===== src/rtl/decode_stage_if.sv =====
// decode_stage_if: bundles the decode stage's fetch, regFile, writeback, hazard and ID/EX signals.
//   master: drives the stage's inputs (fetch, regFile data, writeback, EX hazard info, flush, outReady)
//   slave : the decode stage itself (inReady, readAddress*, ID/EX bundle)
interface decode_stage_if #(parameter int DATA_W = 32, parameter int ADDR_W = 5);
    logic              inValid;
    logic              inReady;
    logic [31:0]       inInstr;
    logic [DATA_W-1:0] inPc;
    logic [ADDR_W-1:0] readAddress0;
    logic [ADDR_W-1:0] readAddress1;
    logic [DATA_W-1:0] readData0;
    logic [DATA_W-1:0] readData1;
    logic              wbWriteEnable;
    logic [ADDR_W-1:0] wbWriteAddress;
    logic [DATA_W-1:0] wbWriteData;
    logic              exValid;
    logic              exMemRead;
    logic [ADDR_W-1:0] exDest;
    logic              flush;
    logic              outValid;
    logic              outReady;
    logic [DATA_W-1:0] outPc;
    logic [DATA_W-1:0] outRsData;
    logic [DATA_W-1:0] outRtData;
    logic [DATA_W-1:0] outImm;
    logic [ADDR_W-1:0] outDest;
    logic [5:0]        outFunct;
    logic              outRegWrite;
    logic              outMemRead;
    logic              outMemWrite;
    logic              outBranch;
    logic              outJump;
    logic              outIllegal;

    modport master (
        output inValid, inInstr, inPc, readData0, readData1, wbWriteEnable, wbWriteAddress,
               wbWriteData, exValid, exMemRead, exDest, flush, outReady,
        input  inReady, readAddress0, readAddress1, outValid, outPc, outRsData, outRtData,
               outImm, outDest, outFunct, outRegWrite, outMemRead, outMemWrite, outBranch,
               outJump, outIllegal
    );

    modport slave (
        input  inValid, inInstr, inPc, readData0, readData1, wbWriteEnable, wbWriteAddress,
               wbWriteData, exValid, exMemRead, exDest, flush, outReady,
        output inReady, readAddress0, readAddress1, outValid, outPc, outRsData, outRtData,
               outImm, outDest, outFunct, outRegWrite, outMemRead, outMemWrite, outBranch,
               outJump, outIllegal
    );
endinterface


===== src/rtl/decode_stage.sv =====
// decode_stage: instruction decode stage feeding a registered ID/EX bundle.
//   clk, rst_n : clock, asynchronous active-low reset
//   bus        : decode_stage_if.slave -- fetch handshake, regFile read ports, writeback
//                bypass, EX load-use info, flush and the ID/EX valid/ready bundle
module decode_stage #(
    parameter int DATA_W = 32,
    parameter int ADDR_W = 5
) (
    input logic          clk,
    input logic          rst_n,
    decode_stage_if.slave bus
);
    localparam logic [5:0] OP_R    = 6'h00;
    localparam logic [5:0] OP_LW   = 6'h23;
    localparam logic [5:0] OP_SW   = 6'h2b;
    localparam logic [5:0] OP_BEQ  = 6'h04;
    localparam logic [5:0] OP_ADDI = 6'h08;
    localparam logic [5:0] OP_J    = 6'h02;

    typedef enum logic {EMPTY, FULL} state_t;
    state_t state, nextState;

    logic [5:0]        opcode;
    logic [ADDR_W-1:0] rs, rt, rd, dest;
    logic              isR, isLw, isSw, isBeq, isAddi, isJ, legal, usesRt;
    logic              stall, accept, transfer;
    logic [DATA_W-1:0] rsVal, rtVal;

    assign opcode = bus.inInstr[31:26];
    assign rs     = bus.inInstr[25:21];
    assign rt     = bus.inInstr[20:16];
    assign rd     = bus.inInstr[15:11];

    assign isR    = opcode == OP_R;
    assign isLw   = opcode == OP_LW;
    assign isSw   = opcode == OP_SW;
    assign isBeq  = opcode == OP_BEQ;
    assign isAddi = opcode == OP_ADDI;
    assign isJ    = opcode == OP_J;
    assign legal  = isR || isLw || isSw || isBeq || isAddi || isJ;
    assign usesRt = isR || isSw || isBeq;
    assign dest   = isR ? rd : (isLw || isAddi) ? rt : '0;

    assign bus.readAddress0 = rs;
    assign bus.readAddress1 = rt;

    // A load in EX cannot forward in time; hold the consumer back one cycle.
    assign stall = bus.inValid && bus.exValid && bus.exMemRead && bus.exDest != '0 &&
                   (bus.exDest == rs || (usesRt && bus.exDest == rt));

    assign bus.inReady = !bus.flush && !stall && (!bus.outValid || bus.outReady);
    assign accept      = bus.inValid && bus.inReady;
    assign transfer    = bus.outValid && bus.outReady;
    assign bus.outValid = state == FULL;

    // The regFile commits the writeback at the same edge, so its read data is stale
    // when the write index matches; $0 always reads as zero.
    always_comb begin
        rsVal = rs == '0 ? '0 : (bus.wbWriteEnable && bus.wbWriteAddress == rs) ? bus.wbWriteData : bus.readData0;
        rtVal = rt == '0 ? '0 : (bus.wbWriteEnable && bus.wbWriteAddress == rt) ? bus.wbWriteData : bus.readData1;
    end

    always_comb begin
        nextState = state;
        nextState = bus.flush ? EMPTY : accept ? FULL : transfer ? EMPTY : state;
    end

    always_ff @(posedge clk or negedge rst_n) begin
        if (!rst_n) state <= EMPTY;
        else        state <= nextState;
    end

    always_ff @(posedge clk or negedge rst_n) begin
        if (!rst_n) begin
            bus.outPc       <= '0;
            bus.outRsData   <= '0;
            bus.outRtData   <= '0;
            bus.outImm      <= '0;
            bus.outDest     <= '0;
            bus.outFunct    <= '0;
            bus.outRegWrite <= 1'b0;
            bus.outMemRead  <= 1'b0;
            bus.outMemWrite <= 1'b0;
            bus.outBranch   <= 1'b0;
            bus.outJump     <= 1'b0;
            bus.outIllegal  <= 1'b0;
        end else if (accept) begin
            bus.outPc       <= bus.inPc;
            bus.outRsData   <= rsVal;
            bus.outRtData   <= rtVal;
            bus.outImm      <= DATA_W'({{16{bus.inInstr[15]}}, bus.inInstr[15:0]});
            bus.outDest     <= dest;
            bus.outFunct    <= bus.inInstr[5:0];
            bus.outRegWrite <= isR || isLw || isAddi;
            bus.outMemRead  <= isLw;
            bus.outMemWrite <= isSw;
            bus.outBranch   <= isBeq;
            bus.outJump     <= isJ;
            bus.outIllegal  <= !legal;
        end
    end
endmodule


===== src/flat_wrapper.sv =====
// flat-port wrapper written by rule: the top's interface ports become plain ports
module decode_stage_flat 
#(
    parameter int DATA_W = 32,
    parameter int ADDR_W = 5
)
  (clk, rst_n, bus_inValid, bus_inInstr, bus_inPc, bus_readData0, bus_readData1, bus_wbWriteEnable, bus_wbWriteAddress, bus_wbWriteData, bus_exValid, bus_exMemRead, bus_exDest, bus_flush, bus_outReady, bus_inReady, bus_readAddress0, bus_readAddress1, bus_outValid, bus_outPc, bus_outRsData, bus_outRtData, bus_outImm, bus_outDest, bus_outFunct, bus_outRegWrite, bus_outMemRead, bus_outMemWrite, bus_outBranch, bus_outJump, bus_outIllegal);
  decode_stage_if #(.DATA_W(DATA_W), .ADDR_W(ADDR_W)) bus_i ();
  input logic clk;
  input logic rst_n;
  input wire logic [$bits(bus_i.inValid)-1:0] bus_inValid;
  input wire logic [$bits(bus_i.inInstr)-1:0] bus_inInstr;
  input wire logic [$bits(bus_i.inPc)-1:0] bus_inPc;
  input wire logic [$bits(bus_i.readData0)-1:0] bus_readData0;
  input wire logic [$bits(bus_i.readData1)-1:0] bus_readData1;
  input wire logic [$bits(bus_i.wbWriteEnable)-1:0] bus_wbWriteEnable;
  input wire logic [$bits(bus_i.wbWriteAddress)-1:0] bus_wbWriteAddress;
  input wire logic [$bits(bus_i.wbWriteData)-1:0] bus_wbWriteData;
  input wire logic [$bits(bus_i.exValid)-1:0] bus_exValid;
  input wire logic [$bits(bus_i.exMemRead)-1:0] bus_exMemRead;
  input wire logic [$bits(bus_i.exDest)-1:0] bus_exDest;
  input wire logic [$bits(bus_i.flush)-1:0] bus_flush;
  input wire logic [$bits(bus_i.outReady)-1:0] bus_outReady;
  output wire logic [$bits(bus_i.inReady)-1:0] bus_inReady;
  output wire logic [$bits(bus_i.readAddress0)-1:0] bus_readAddress0;
  output wire logic [$bits(bus_i.readAddress1)-1:0] bus_readAddress1;
  output wire logic [$bits(bus_i.outValid)-1:0] bus_outValid;
  output wire logic [$bits(bus_i.outPc)-1:0] bus_outPc;
  output wire logic [$bits(bus_i.outRsData)-1:0] bus_outRsData;
  output wire logic [$bits(bus_i.outRtData)-1:0] bus_outRtData;
  output wire logic [$bits(bus_i.outImm)-1:0] bus_outImm;
  output wire logic [$bits(bus_i.outDest)-1:0] bus_outDest;
  output wire logic [$bits(bus_i.outFunct)-1:0] bus_outFunct;
  output wire logic [$bits(bus_i.outRegWrite)-1:0] bus_outRegWrite;
  output wire logic [$bits(bus_i.outMemRead)-1:0] bus_outMemRead;
  output wire logic [$bits(bus_i.outMemWrite)-1:0] bus_outMemWrite;
  output wire logic [$bits(bus_i.outBranch)-1:0] bus_outBranch;
  output wire logic [$bits(bus_i.outJump)-1:0] bus_outJump;
  output wire logic [$bits(bus_i.outIllegal)-1:0] bus_outIllegal;
  assign bus_i.inValid = bus_inValid;
  assign bus_i.inInstr = bus_inInstr;
  assign bus_i.inPc = bus_inPc;
  assign bus_i.readData0 = bus_readData0;
  assign bus_i.readData1 = bus_readData1;
  assign bus_i.wbWriteEnable = bus_wbWriteEnable;
  assign bus_i.wbWriteAddress = bus_wbWriteAddress;
  assign bus_i.wbWriteData = bus_wbWriteData;
  assign bus_i.exValid = bus_exValid;
  assign bus_i.exMemRead = bus_exMemRead;
  assign bus_i.exDest = bus_exDest;
  assign bus_i.flush = bus_flush;
  assign bus_i.outReady = bus_outReady;
  assign bus_inReady = bus_i.inReady;
  assign bus_readAddress0 = bus_i.readAddress0;
  assign bus_readAddress1 = bus_i.readAddress1;
  assign bus_outValid = bus_i.outValid;
  assign bus_outPc = bus_i.outPc;
  assign bus_outRsData = bus_i.outRsData;
  assign bus_outRtData = bus_i.outRtData;
  assign bus_outImm = bus_i.outImm;
  assign bus_outDest = bus_i.outDest;
  assign bus_outFunct = bus_i.outFunct;
  assign bus_outRegWrite = bus_i.outRegWrite;
  assign bus_outMemRead = bus_i.outMemRead;
  assign bus_outMemWrite = bus_i.outMemWrite;
  assign bus_outBranch = bus_i.outBranch;
  assign bus_outJump = bus_i.outJump;
  assign bus_outIllegal = bus_i.outIllegal;
  decode_stage #(.DATA_W(DATA_W), .ADDR_W(ADDR_W)) u_core (.clk(clk), .rst_n(rst_n), .bus(bus_i));
endmodule

===== config.mk =====
export PLATFORM = ihp-sg13g2
export DESIGN_NAME = decode_stage_flat
export DESIGN_NICKNAME = d
export VERILOG_FILES = /design/src/rtl/decode_stage_if.sv /design/src/rtl/decode_stage.sv /design/src/flat_wrapper.sv
export SDC_FILE = /design/constraint.sdc
export NUM_CORES = 1
export LEC_CHECK = 0
export BUFFER_PORTS_ARGS = -buffer_cell sg13g2_buf_2
export CELL_PAD_IN_SITES_DETAIL_PLACEMENT = 1
export CELL_PAD_IN_SITES_GLOBAL_PLACEMENT = 2
export CORE_UTILIZATION = 31
export CTS_CLUSTER_DIAMETER = 200
export DETAILED_ROUTE_END_ITERATION = 10
export PLACE_DENSITY_LB_ADDON = 0.05
export REMOVE_ABC_BUFFERS = 1
export SYNTH_ARGS = -nofsm -noshare
export SYNTH_HDL_FRONTEND = slang
export SYNTH_SLANG_ARGS = --single-unit

===== constraint.sdc =====
create_clock -name clk -period 1.5 [get_ports clk]
set_input_delay 0.15 -clock clk [delete_from_list [all_inputs] [get_ports clk]]
set_output_delay 0.15 -clock clk [all_outputs]
set_load 0.02 [all_outputs]

==> results of run 1 <==
-- power by group --
part	switching (mW)	internal [mW]
combinational	1.00	0.949
sequential	0.221	5.12
clock	1.31	3.16
total	2.53	9.23
-- state kept, by name, indices dropped and copies added (netlist names) --
name                    flops
u_core.bus.outPc           32
u_core.bus.outRsData       32
u_core.bus.outIllegal       1
u_core.bus.outMemWrite      1
u_core.bus.outJump          1
u_core.bus.outFunct         5
u_core.bus.outMemRead       1
u_core.bus.outRegWrite      1
u_core.bus.outDest          5
u_core.bus.outImm          11
u_core.bus.outValid         1
u_core.bus.outRtData       32
u_core.bus.outBranch        1
-- worst paths after layout --
path | startpoint | to | cells after the start
worst max-delay path | u_core.bus.outValid | u_core.bus.outRsData[12] | 7
worst min-delay path | bus_readData1[12] | u_core.bus.outRtData[12] | 4
worst max register to register | u_core.bus.outValid | u_core.bus.outRsData[12] | 7
worst min register to register | u_core.bus.outRsData[13] | u_core.bus.outRsData[13] | 1
max in group asynchronous | rst_n | u_core.bus.outImm[13] | 4
min in group asynchronous | rst_n | u_core.bus.outPc[1] | 2
-- cell type report --
cell class / count / area share, %
clock inverters: 4 / 0.124
clock buffers: 49 / 8.59
inverters: 8 / 0.249
repair buffers: 511 / 28.9
flip-flops and latches: 124 / 34.7
multi-input cells: 390 / 27.5
-- what timing repair did --
| item | 4_1_cts | 5_1_grt |
|---|---|---|
| endpoints found under the setup margin | 0 | 0 |
| hold buffers | 50 | 0 |
| endpoints found under the hold margin | 49 | 0 |
| setup buffers | 0 | 0 |
-- cells by family after synthesis --
family	share of synthesized area [%]
compound gates	5.67
xor+xnor	2.42
buf+inv	9.26
flops	50.7
mux	18.8
simple gates	13.2
-- placed cells by master (no fill, tap or decap) --
master | netlist | layout
nor2b_1 | 1 | 1
nand2b_1 | 4 | 4
a21oi_1 | 3 | 3
or4_1 | 1 | 1
nor2_1 | 4 | 4
inv_1 | 8 | 12
or3_1 | 2 | 2
nand4_1 | 66 | 66
buf_8 | 7 | 40
nand2_1 | 71 | 71
buf_1 | 63 | 86
nand3_1 | 5 | 5
xnor2_1 | 2 | 2
xor2_1 | 18 | 18
nor4_1 | 6 | 6
and3_1 | 1 | 1
dfrbpq_1 | 124 | 124
buf_4 | 0 | 8
nor4_2 | 2 | 2
o21ai_1 | 72 | 72
and2_1 | 4 | 4
dlygate4sd3_1 | 0 | 50
buf_16 | 8 | 18
mux2_1 | 124 | 124
nor3_1 | 4 | 4
buf_2 | 9 | 358
-- through the flow --
stage,cell area [um2],instances
after floorplan,10900,522
after global placement,15200,981
after detailed placement,15200,983
after CTS,17500,1086
after global routing,17500,1086
final,17500,1086
-- worst register-to-register path, stage by stage, from the launching register on --
cell and delay, ns:
dfrbpq_1 0.18, nand2b_1 0.05, nor2b_1 0.12, nand4_1 0.17, buf_4 0.15, buf_4 0.11
buf_2 0.14, mux2_1 0.15
-- layer usage --
metal	up-vias	part of all wire, %	global-route usage [%]	wire, um
Metal1	3201	-	-	-
Metal2	2940	54	22.8	20700
Metal3	50	46	15.4	17600
Metal4	0	0.77	0.130	296
Metal5	-	0	0	0
==> out/metrics.cfg, run 1 <==
[sta]
slew_headroom_pct = 88.8
fin_crit_ns = 1.20
tns_ns = 0
fin_crit_sh_pct = 79.7
drv_fanout = 1
finalClockSkew_ns = 0.0131
finalHoldViolCount = 0
setup_slack_ns = 0.305
max_freq_mhz = 837
drv_slew = 0
setup_viol = 0
worst_slew_pin_slew_ns = 0.281
rsz0062_at_grt = false
hold_ws_ns = 0.0698

[layout]
area.growth.synth_to_final_pct = 46.0
antennaDiodeCount = 0
utilization_pct = 46.3
regArea_um2 = 6070
final_nets = 1262
n_fill_cell = 2553
drive_gt1_share_pct = 39.2
multi_input_area_um2 = 4810

[logic_synthesis]
yosys_warnings = 1
ys.flop_type = dfrbpq_1
synthDistinctLibCells = 24
netlist.area_leader.share_pct = 50.7
ys_seq_area_share_pct = 50.7
ys_seq_elements = 124
syn_area_per_cell_um2 = 19.7
synth_area_um2 = 12000
synth_top_cell_by_area = dfrbpq_1
synth_common_cells = dfrbpq_1 (124), mux2_1 (124), o21ai_1 (72), nand2_1 (71), nand4_1 (66)
postSynthCellCount = 609
synthTopCellsByArea = dfrbpq_1 (51%), mux2_1 (19%), nand4_1 (6.0%)

[setup_path]
r2r_setup_slack_ns = 0.30
path_class = register to register
cp_cell_sequence = nand2b_1 > nor2b_1 > nand4_1 > buf_4 > buf_4 > buf_2 > mux2_1
slowest_delay_ns = 0.18
slowest_stage = dfrbpq_1
cp_top_family = buffers and inverters
start_kind = register
crit_fanout = 8
crit_top_cell = buf_4
crit_path_end_kind = register
required_ns = 1.74
crit_arrival_ns = 1.43
critPathBufInv = 3

[clock_network]
numCtsBuffers = 49
post_cts_resized = 0
clk_latency_ns = 0.37
clkTransAtPathRegs_ns = 0.03
htree_levels = 5
cts_max_path_buffers = 3
cts_tree = built
clockRootBuffer = buf_8
cts.sinks = 124

[die]
die_y_um = 232
start_util_pct = 31.7
coreArea_um2 = 37800
fp-row-count = 51
tap_cells = 0
ios = 335
die_area_um2 = 53700
chipWidth_um = 232

[grt]
grt_pass1_vias = 7147
grt_max_degree = 17
grt_antenna_before_repair = 0
grt_pass1_wl_mm = 56.3
grt_usage_pct = 9.40
overflow = 0

[power]
power.density_nw_per_um2 = 672
ir_worst_vdd_uv = 12000
p_leak_nw = 1320
total_power_mw = 11.8

[drt]
drt-pass1-iter-count = 4
detail_route.wl_per_cell_um = 35.5
ant_nets = 0
drt-initial-drc-count = 251
drc_errors = 0
wl_mm = 38.6
vias = 6191
via_per_inst = 5.70

[worst_hold_path]
min_path_type = input port to register

[placed_design]
pre_cts_slack_ns = -0.0907
dp_hpwl_mm = 31.5
routabilityCongestion = 0.601
numPortBuffers = 334

[outcome]
violations = fanout limit
run_status = complete, but fails checks

[run]
drv_cap = 0

No activity file was read; power rests on OpenSTA's default activity.
==> run 2: changes to the inputs <==
--- a/config.mk
+++ b/config.mk
@@ -8,7 +8,7 @@
 export BUFFER_PORTS_ARGS = -buffer_cell sg13g2_buf_2
 export CELL_PAD_IN_SITES_DETAIL_PLACEMENT = 1
 export CELL_PAD_IN_SITES_GLOBAL_PLACEMENT = 2
-export CORE_UTILIZATION = 31
+export CORE_UTILIZATION = 28
 export CTS_CLUSTER_DIAMETER = 200
 export DETAILED_ROUTE_END_ITERATION = 10
 export PLACE_DENSITY_LB_ADDON = 0.05
==> constraint.sdc (replaced) <==
create_clock -name clk -period 1.03 [get_ports clk]
set_input_delay 0.103 -clock clk [delete_from_list [all_inputs] [get_ports clk]]
set_output_delay 0.103 -clock clk [all_outputs]
set_load 0.02 [all_outputs]
==> run 2 against run 1 <==
The run ends with fanout limit, setup timing unresolved. Via count rose by 7.9%. Utilization is 1.9 points higher. Clock power up 45%. Maximum frequency up 3.7%. Largest power group unchanged. First-iteration DRC count increased by 51%. Clock skew is 0.0026 ns lower. Total power rose by 50%. Sequential cell count unchanged.
==> out/metrics.cfg, run 2 (synthesized netlist as in run 1, its figures left out) <==
[drt]
wl_mm = 41.6  ; was 38.6 mm
via_per_inst = 5.66  ; was 5.70
metal2_length_mm = 22.0  ; was 20.7 mm
drc_errors = 0  ; unchanged
wl_metal3_mm = 19.3  ; was 17.6 mm
detail_route.wl_per_cell_um = 35.3  ; was 35.5 um
drt-pass1-iter-count = 4  ; unchanged
wl_metal4_um = 382  ; was 296 um
drt-initial-drc-count = 379  ; was 251
vias = 6678  ; was 6191
ant_nets = 0  ; unchanged

[worst_hold_path]
whs_endpoint = u_core.bus.outRsData[8]  ; was u_core.bus.outRtData[12]
min_from = bus_readData0[8]  ; was bus_readData1[12]
holdPathStages = 4  ; unchanged
min_path_type = input port to register  ; unchanged

[setup_path]
r2r_end = u_core.bus.outRtData[27]  ; was u_core.bus.outRsData[12]
rr_worst_depth = 9  ; was 7
crit_fanout = 8  ; unchanged
start_kind = register  ; unchanged
crit_path_end_kind = register  ; unchanged
crit_arrival_ns = 1.41  ; was 1.43 ns
path_class = register to register  ; unchanged
required_ns = 1.29  ; was 1.74 ns
r2r_setup_slack_ns = -0.12  ; was 0.30 ns
rr_startpoint = u_core.bus.outValid  ; unchanged

[run]
drv_cap = 0  ; unchanged

[sta]
rsz0062_at_grt = true  ; was false
setup_slack_ns = -0.122  ; was 0.305 ns
tns_ns = -9.67  ; was 0 ns
finalHoldViolCount = 0  ; unchanged
slew_headroom_pct = 90.6  ; was 88.8%
setup_viol = 124  ; was 0
max_freq_mhz = 868  ; was 837 MHz
drv_fanout = 1  ; unchanged
fin_crit_ns = 1.15  ; was 1.20 ns
finalClockSkew_ns = 0.0105  ; was 0.0131 ns
drv_slew = 0  ; unchanged
worst_slew_pin_slew_ns = 0.236  ; was 0.281 ns
fin_crit_sh_pct = 112  ; was 79.7%

[layout]
layout_common_cells = buf_2 (352), mux2_1 (124), dfrbpq_1 (123)  ; was buf_2 (358), mux2_1 (124), dfrbpq_1 (124)
regArea_um2 = 6080  ; was 6070 um2
area.growth.synth_to_final_pct = 69.2  ; was 46.0%
reg_top3 = u_core.bus.outPc (32), u_core.bus.outRsData (32), u_core.bus.outRtData (32)  ; unchanged
multi_input_area_um2 = 4820  ; was 4810 um2
drive_gt1_share_pct = 42.5  ; was 39.2%
final_nets = 1356  ; was 1262
antennaDiodeCount = 0  ; unchanged
n_fill_cell = 2729  ; was 2553
final_common_cell = buf_2  ; unchanged

[grt]
overflow = 0  ; unchanged
grt_usage_pct = 9.13  ; was 9.40%
grt_pass1_wl_mm = 59.4  ; was 56.3 mm
grt_antenna_before_repair = 0  ; unchanged
grt_pass1_vias = 7412  ; was 7147
grt_max_degree = 17  ; unchanged

[clock_network]
cts_tree = built  ; unchanged
htree_levels = 5  ; unchanged
cts_max_path_buffers = 3  ; unchanged
numCtsBuffers = 49  ; unchanged
clockRootBuffer = buf_8  ; unchanged
cts.sinks = 124  ; unchanged
clk_latency_ns = 0.38  ; was 0.37 ns
clkTransAtPathRegs_ns = 0.03  ; about the same

[die]
die_y_um = 242  ; was 232 um
fp-row-count = 54  ; was 51
ios = 335  ; unchanged
start_util_pct = 28.5  ; was 31.7%
chipWidth_um = 242  ; was 232 um
coreArea_um2 = 42100  ; was 37800 um2
tap_cells = 0  ; unchanged
die_area_um2 = 58500  ; was 53700 um2

[outcome]
violations = fanout limit, setup timing  ; was fanout limit
run_status = complete, but fails checks  ; unchanged

[power]
total_power_mw = 17.7  ; was 11.8 mW
p_seq_share_pct = 44.1  ; was 45.4%
ir_worst_vdd_uv = 34800  ; was 12000 uV
switchingPower_mw = 3.78  ; was 2.53 mW
p_sw_share_pct = 21.4  ; was 21.5%
power.density_nw_per_um2 = 870  ; was 672 nW/um2
p_int_mw = 13.9  ; was 9.23 mW
clkPwrFrac_pct = 36.7  ; was 38.0%
power_frac_comb_pct = 19.2  ; was 16.6%
p_leak_nw = 1480  ; was 1320 nW

[placed_design]
pre_cts_slack_ns = -0.601  ; was -0.0907 ns
routabilityCongestion = 0.611  ; was 0.601
dp_hpwl_mm = 32.7  ; was 31.5 mm
numPortBuffers = 334  ; unchanged

run 2: layout make-up:
class | count | share of cell area, %
clock buffers | 49 | 7.41
flip-flops and latches | 124 | 29.9
inverters | 8 | 0.215
clock inverters | 4 | 0.107
repair buffers | 605 | 38.6
multi-input cells | 390 | 23.7
run 2: worst max-delay path by stage:
stage / startpoint / to / slack (ns) / cells past startpoint
floorplan: bus_exDest[1] / u_core.bus.outBranch / -5.11 / 5
detailed placement: bus_inInstr[29] / u_core.bus.outRtData[12] / -0.60 / 11
finish: u_core.bus.outValid / u_core.bus.outRtData[27] / -0.12 / 9
global placement: bus_inInstr[19] / u_core.bus.outRtData[10] / -0.38 / 10
global route: u_core.bus.outValid / u_core.bus.outRtData[12] / -0.21 / 8
CTS: u_core.bus.outValid / u_core.bus.outPc[19] / -0.12 / 8
run 2: metal layers:
| metal | up-vias | part of all wire (%) | GRT usage, % |
|---|---|---|---|
| Metal5 | - | 0 | 0 |
| Metal4 | 0 | 0.92 | 0 |
| Metal3 | 66 | 46 | 15.4 |
| Metal2 | 3216 | 53 | 21.7 |
| Metal1 | 3396 | - | - |
run 2: stage by stage:
step | instance area, um2 | instances | util (%) | hold slack (ns)
2_1_floorplan | 10900 | 522 | - | 0.156
3_3_place_gp | 16300 | 1016 | 38.8 | 0.283
3_5_place_dp | 16300 | 1017 | 38.8 | 0.289
4_1_cts | 19500 | 1146 | 46.4 | 0.00111
5_1_grt | 20300 | 1180 | 48.2 | 0.000522
6_report | 20300 | 1180 | 48.2 | 0.0187
run 2: power groups by stage:
stage	Combinational (mW)	Sequential, mW	Clock [mW]
floorplan	1.06	8.28	0
global placement	2.96	7.82	0
detailed placement	2.98	7.83	0
CTS	3.28	7.80	6.58
global route	3.60	7.87	6.84
finish	3.39	7.79	6.48
run 2: repair_timing:
action / 4_1_cts / 5_1_grt
gates resized for setup: 45 / 29
hold endpoints to repair: 52 / 21
setup endpoints to repair: 135 / 136
hold buffers: 53 / 31
pin swaps: 2 / 0
setup buffers: 23 / 8
run 2: worst max-delay path, cell delays in order, from the launching register on:
cell      delay, ns
dfrbpq_1       0.18
nand2b_1       0.05
nor2b_2        0.12
nand4_1        0.14
buf_8          0.13
buf_16         0.09
buf_16         0.07
buf_16         0.07
buf_2          0.07
mux2_1         0.12
==> run 3: changes to the inputs <==
--- a/config.mk
+++ b/config.mk
@@ -11,7 +11,7 @@
 export CORE_UTILIZATION = 28
 export CTS_CLUSTER_DIAMETER = 200
 export DETAILED_ROUTE_END_ITERATION = 10
-export PLACE_DENSITY_LB_ADDON = 0.05
+export PLACE_DENSITY = 0.76
 export REMOVE_ABC_BUFFERS = 1
 export SYNTH_ARGS = -nofsm -noshare
 export SYNTH_HDL_FRONTEND = slang
==> run 3 against run 2 <==
The run still ends with fanout limit, setup timing unresolved. Global-route usage decreased by 0.11 points. Non-clock buffer count shrank 35. Sequential cell count unchanged. Worst hold slack improved by 0.0032 ns. Design area is 5.1% lower. Via count decreased by 1.2%. Total power fell by 0.43%. Critical path type unchanged. Highest routed layer unchanged.
==> out/metrics.cfg, run 3 (synthesized netlist as in run 1, its figures left out) <==
[drt]
ant_nets = 0  ; unchanged
detail_route.wl_per_cell_um = 36.4  ; was 35.3 um
via_per_inst = 5.77  ; was 5.66
vias = 6601  ; was 6678
drc_errors = 0  ; unchanged
drt-initial-drc-count = 392  ; was 379
wl_mm = 41.6  ; about the same
drt-pass1-iter-count = 5  ; was 4

[power]
ir_worst_vdd_uv = 16000  ; was 34800 uV
p_leak_nw = 1520  ; was 1480 nW
power.density_nw_per_um2 = 913  ; was 870 nW/um2

[sta]
setup_slack_ns = -0.0826  ; was -0.122 ns
drv_slew = 0  ; unchanged
max_freq_mhz = 899  ; was 868 MHz
drv_fanout = 1  ; unchanged
hold_ws_ns = 0.0220  ; was 0.0187 ns
fin_crit_ns = 1.11  ; was 1.15 ns
slew_headroom_pct = 89.6  ; was 90.6%
setup_viol = 103  ; was 124
worst_slew_pin_slew_ns = 0.261  ; was 0.236 ns
tns_ns = -5.39  ; was -9.67 ns
rsz0062_at_grt = true  ; unchanged
finalHoldViolCount = 0  ; unchanged
finalClockSkew_ns = 0.00818  ; was 0.0105 ns
fin_crit_sh_pct = 108  ; was 112%

[layout]
multi_input_area_um2 = 4810  ; was 4820 um2
layout_common_cells = buf_2 (360), mux2_1 (124), dfrbpq_1 (122)  ; was buf_2 (352), mux2_1 (124), dfrbpq_1 (123)
regArea_um2 = 6080  ; about the same
final_nets = 1321  ; was 1356
drive_gt1_share_pct = 42.7  ; was 42.5%
n_fill_cell = 2783  ; was 2729
area.growth.synth_to_final_pct = 60.6  ; was 69.2%
reg_top3 = u_core.bus.outPc (32), u_core.bus.outRsData (32), u_core.bus.outRtData (32)  ; unchanged
final_common_cell = buf_2  ; unchanged
antennaDiodeCount = 0  ; unchanged

[clock_network]
htree_levels = 5  ; unchanged
clk_latency_ns = 0.37  ; was 0.38 ns
clockRootBuffer = buf_8  ; unchanged
clkTransAtPathRegs_ns = 0.03  ; about the same
cts.sinks = 124  ; unchanged
cts_tree = built  ; unchanged
cts_max_path_buffers = 3  ; unchanged
numCtsBuffers = 49  ; unchanged

[setup_path]
path_class = register to register  ; unchanged
crit_fanout = 8  ; unchanged
crit_arrival_ns = 1.36  ; was 1.41 ns
start_kind = register  ; unchanged
crit_path_end_kind = register  ; unchanged
required_ns = 1.28  ; was 1.29 ns

[placed_design]
numPortBuffers = 334  ; unchanged
pre_cts_slack_ns = -0.411  ; was -0.601 ns
dp_hpwl_mm = 32.0  ; was 32.7 mm
routabilityCongestion = 0.613  ; was 0.611

[grt]
overflow = 0  ; unchanged
grt_pass1_wl_mm = 58.4  ; was 59.4 mm
grt_max_degree = 17  ; unchanged
grt_antenna_before_repair = 0  ; unchanged
grt_pass1_vias = 7008  ; was 7412
grt_usage_pct = 9.02  ; was 9.13%

[die]
die_area_um2 = 58500  ; unchanged
ios = 335  ; unchanged
start_util_pct = 28.5  ; unchanged
coreArea_um2 = 42100  ; unchanged
chipWidth_um = 242  ; unchanged
fp-row-count = 54  ; unchanged
die_y_um = 242  ; unchanged
tap_cells = 0  ; unchanged

[worst_hold_path]
min_path_type = input port to register  ; unchanged

[outcome]
violations = fanout limit, setup timing  ; unchanged
run_status = complete, but fails checks  ; unchanged

[run]
drv_cap = 0  ; unchanged

run 3: changes by cell type in the layout (fill, tap and decap cells not counted), sizes merged:
| cell | previous run | this run |
|---|---|---|
| dlygate4sd3 | 84 | 51 |
| buf | 570 | 568 |
run 3: what timing repair did:
action	CTS	global route
endpoints found under the setup margin	132	136
resized for setup	16	36
hold endpoints to repair	50	0
pin swaps	2	0
hold buffers	51	0
setup buffers	15	9
run 3: area by class of cell:
| class | count | share of cell area [%] |
|---|---|---|
| Inverter | 8 | 0.226 |
| Clock buffer | 49 | 7.81 |
| Multi-Input combinational cell | 390 | 25.0 |
| Sequential cell | 124 | 31.6 |
| Clock inverter | 4 | 0.113 |
| Timing Repair Buffer | 570 | 35.3 |
run 3: worst paths after layout:
path,start,end,slack (ns),cells past startpoint
setup / recovery,u_core.bus.outValid,u_core.bus.outPc[27],-0.08,8
hold / removal,bus_readData0[5],u_core.bus.outRsData[5],0.02,4
setup reg to reg,u_core.bus.outValid,u_core.bus.outPc[27],-0.08,8
max in group asynchronous,rst_n,u_core.bus.outPc[8],0.57,3
hold reg to reg,u_core.bus.outRsData[31],u_core.bus.outRsData[31],0.31,1
min in group asynchronous,rst_n,u_core.bus.outRsData[1],0.04,1
run 3: through the flow:
stage | cells | power [mW] | util [%] | cell area, um2
2_1_floorplan | 522 | 9.34 | - | 10900
3_3_place_gp | 1019 | 10.7 | 38.2 | 16100
3_5_place_dp | 1020 | 10.8 | 38.3 | 16100
4_1_cts | 1138 | 17.5 | 44.6 | 18800
5_1_grt | 1145 | 18.2 | 45.7 | 19300
6_report | 1145 | 17.6 | 45.7 | 19300
run 3: critical path, stage by stage (launching register included):
cell	delay, ns
dfrbpq_2	0.18
nand2b_1	0.04
nor2b_2	0.11
nand4_1	0.12
buf_4	0.13
buf_16	0.09
buf_16	0.09
buf_16	0.08
mux2_1	0.14
run 3: report_power, final:
part | total, mW | internal [mW] | switching [mW]
registers | 7.77 | 7.46 | 0.311
clock network | 6.55 | 4.61 | 1.94
logic | 3.27 | 1.66 | 1.60
total | 17.6 | 13.7 | 3.85
run 3: layer usage:
layer | global-route usage (%) | vias up | wire length [um] | share of wire, %
Metal5 | 0 | - | 0 | 0
Metal2 | 23.6 | 3159 | 23700 | 57
Metal3 | 13.5 | 121 | 17200 | 41
Metal1 | - | 3321 | - | -
Metal4 | 0.0822 | 0 | 769 | 1.8
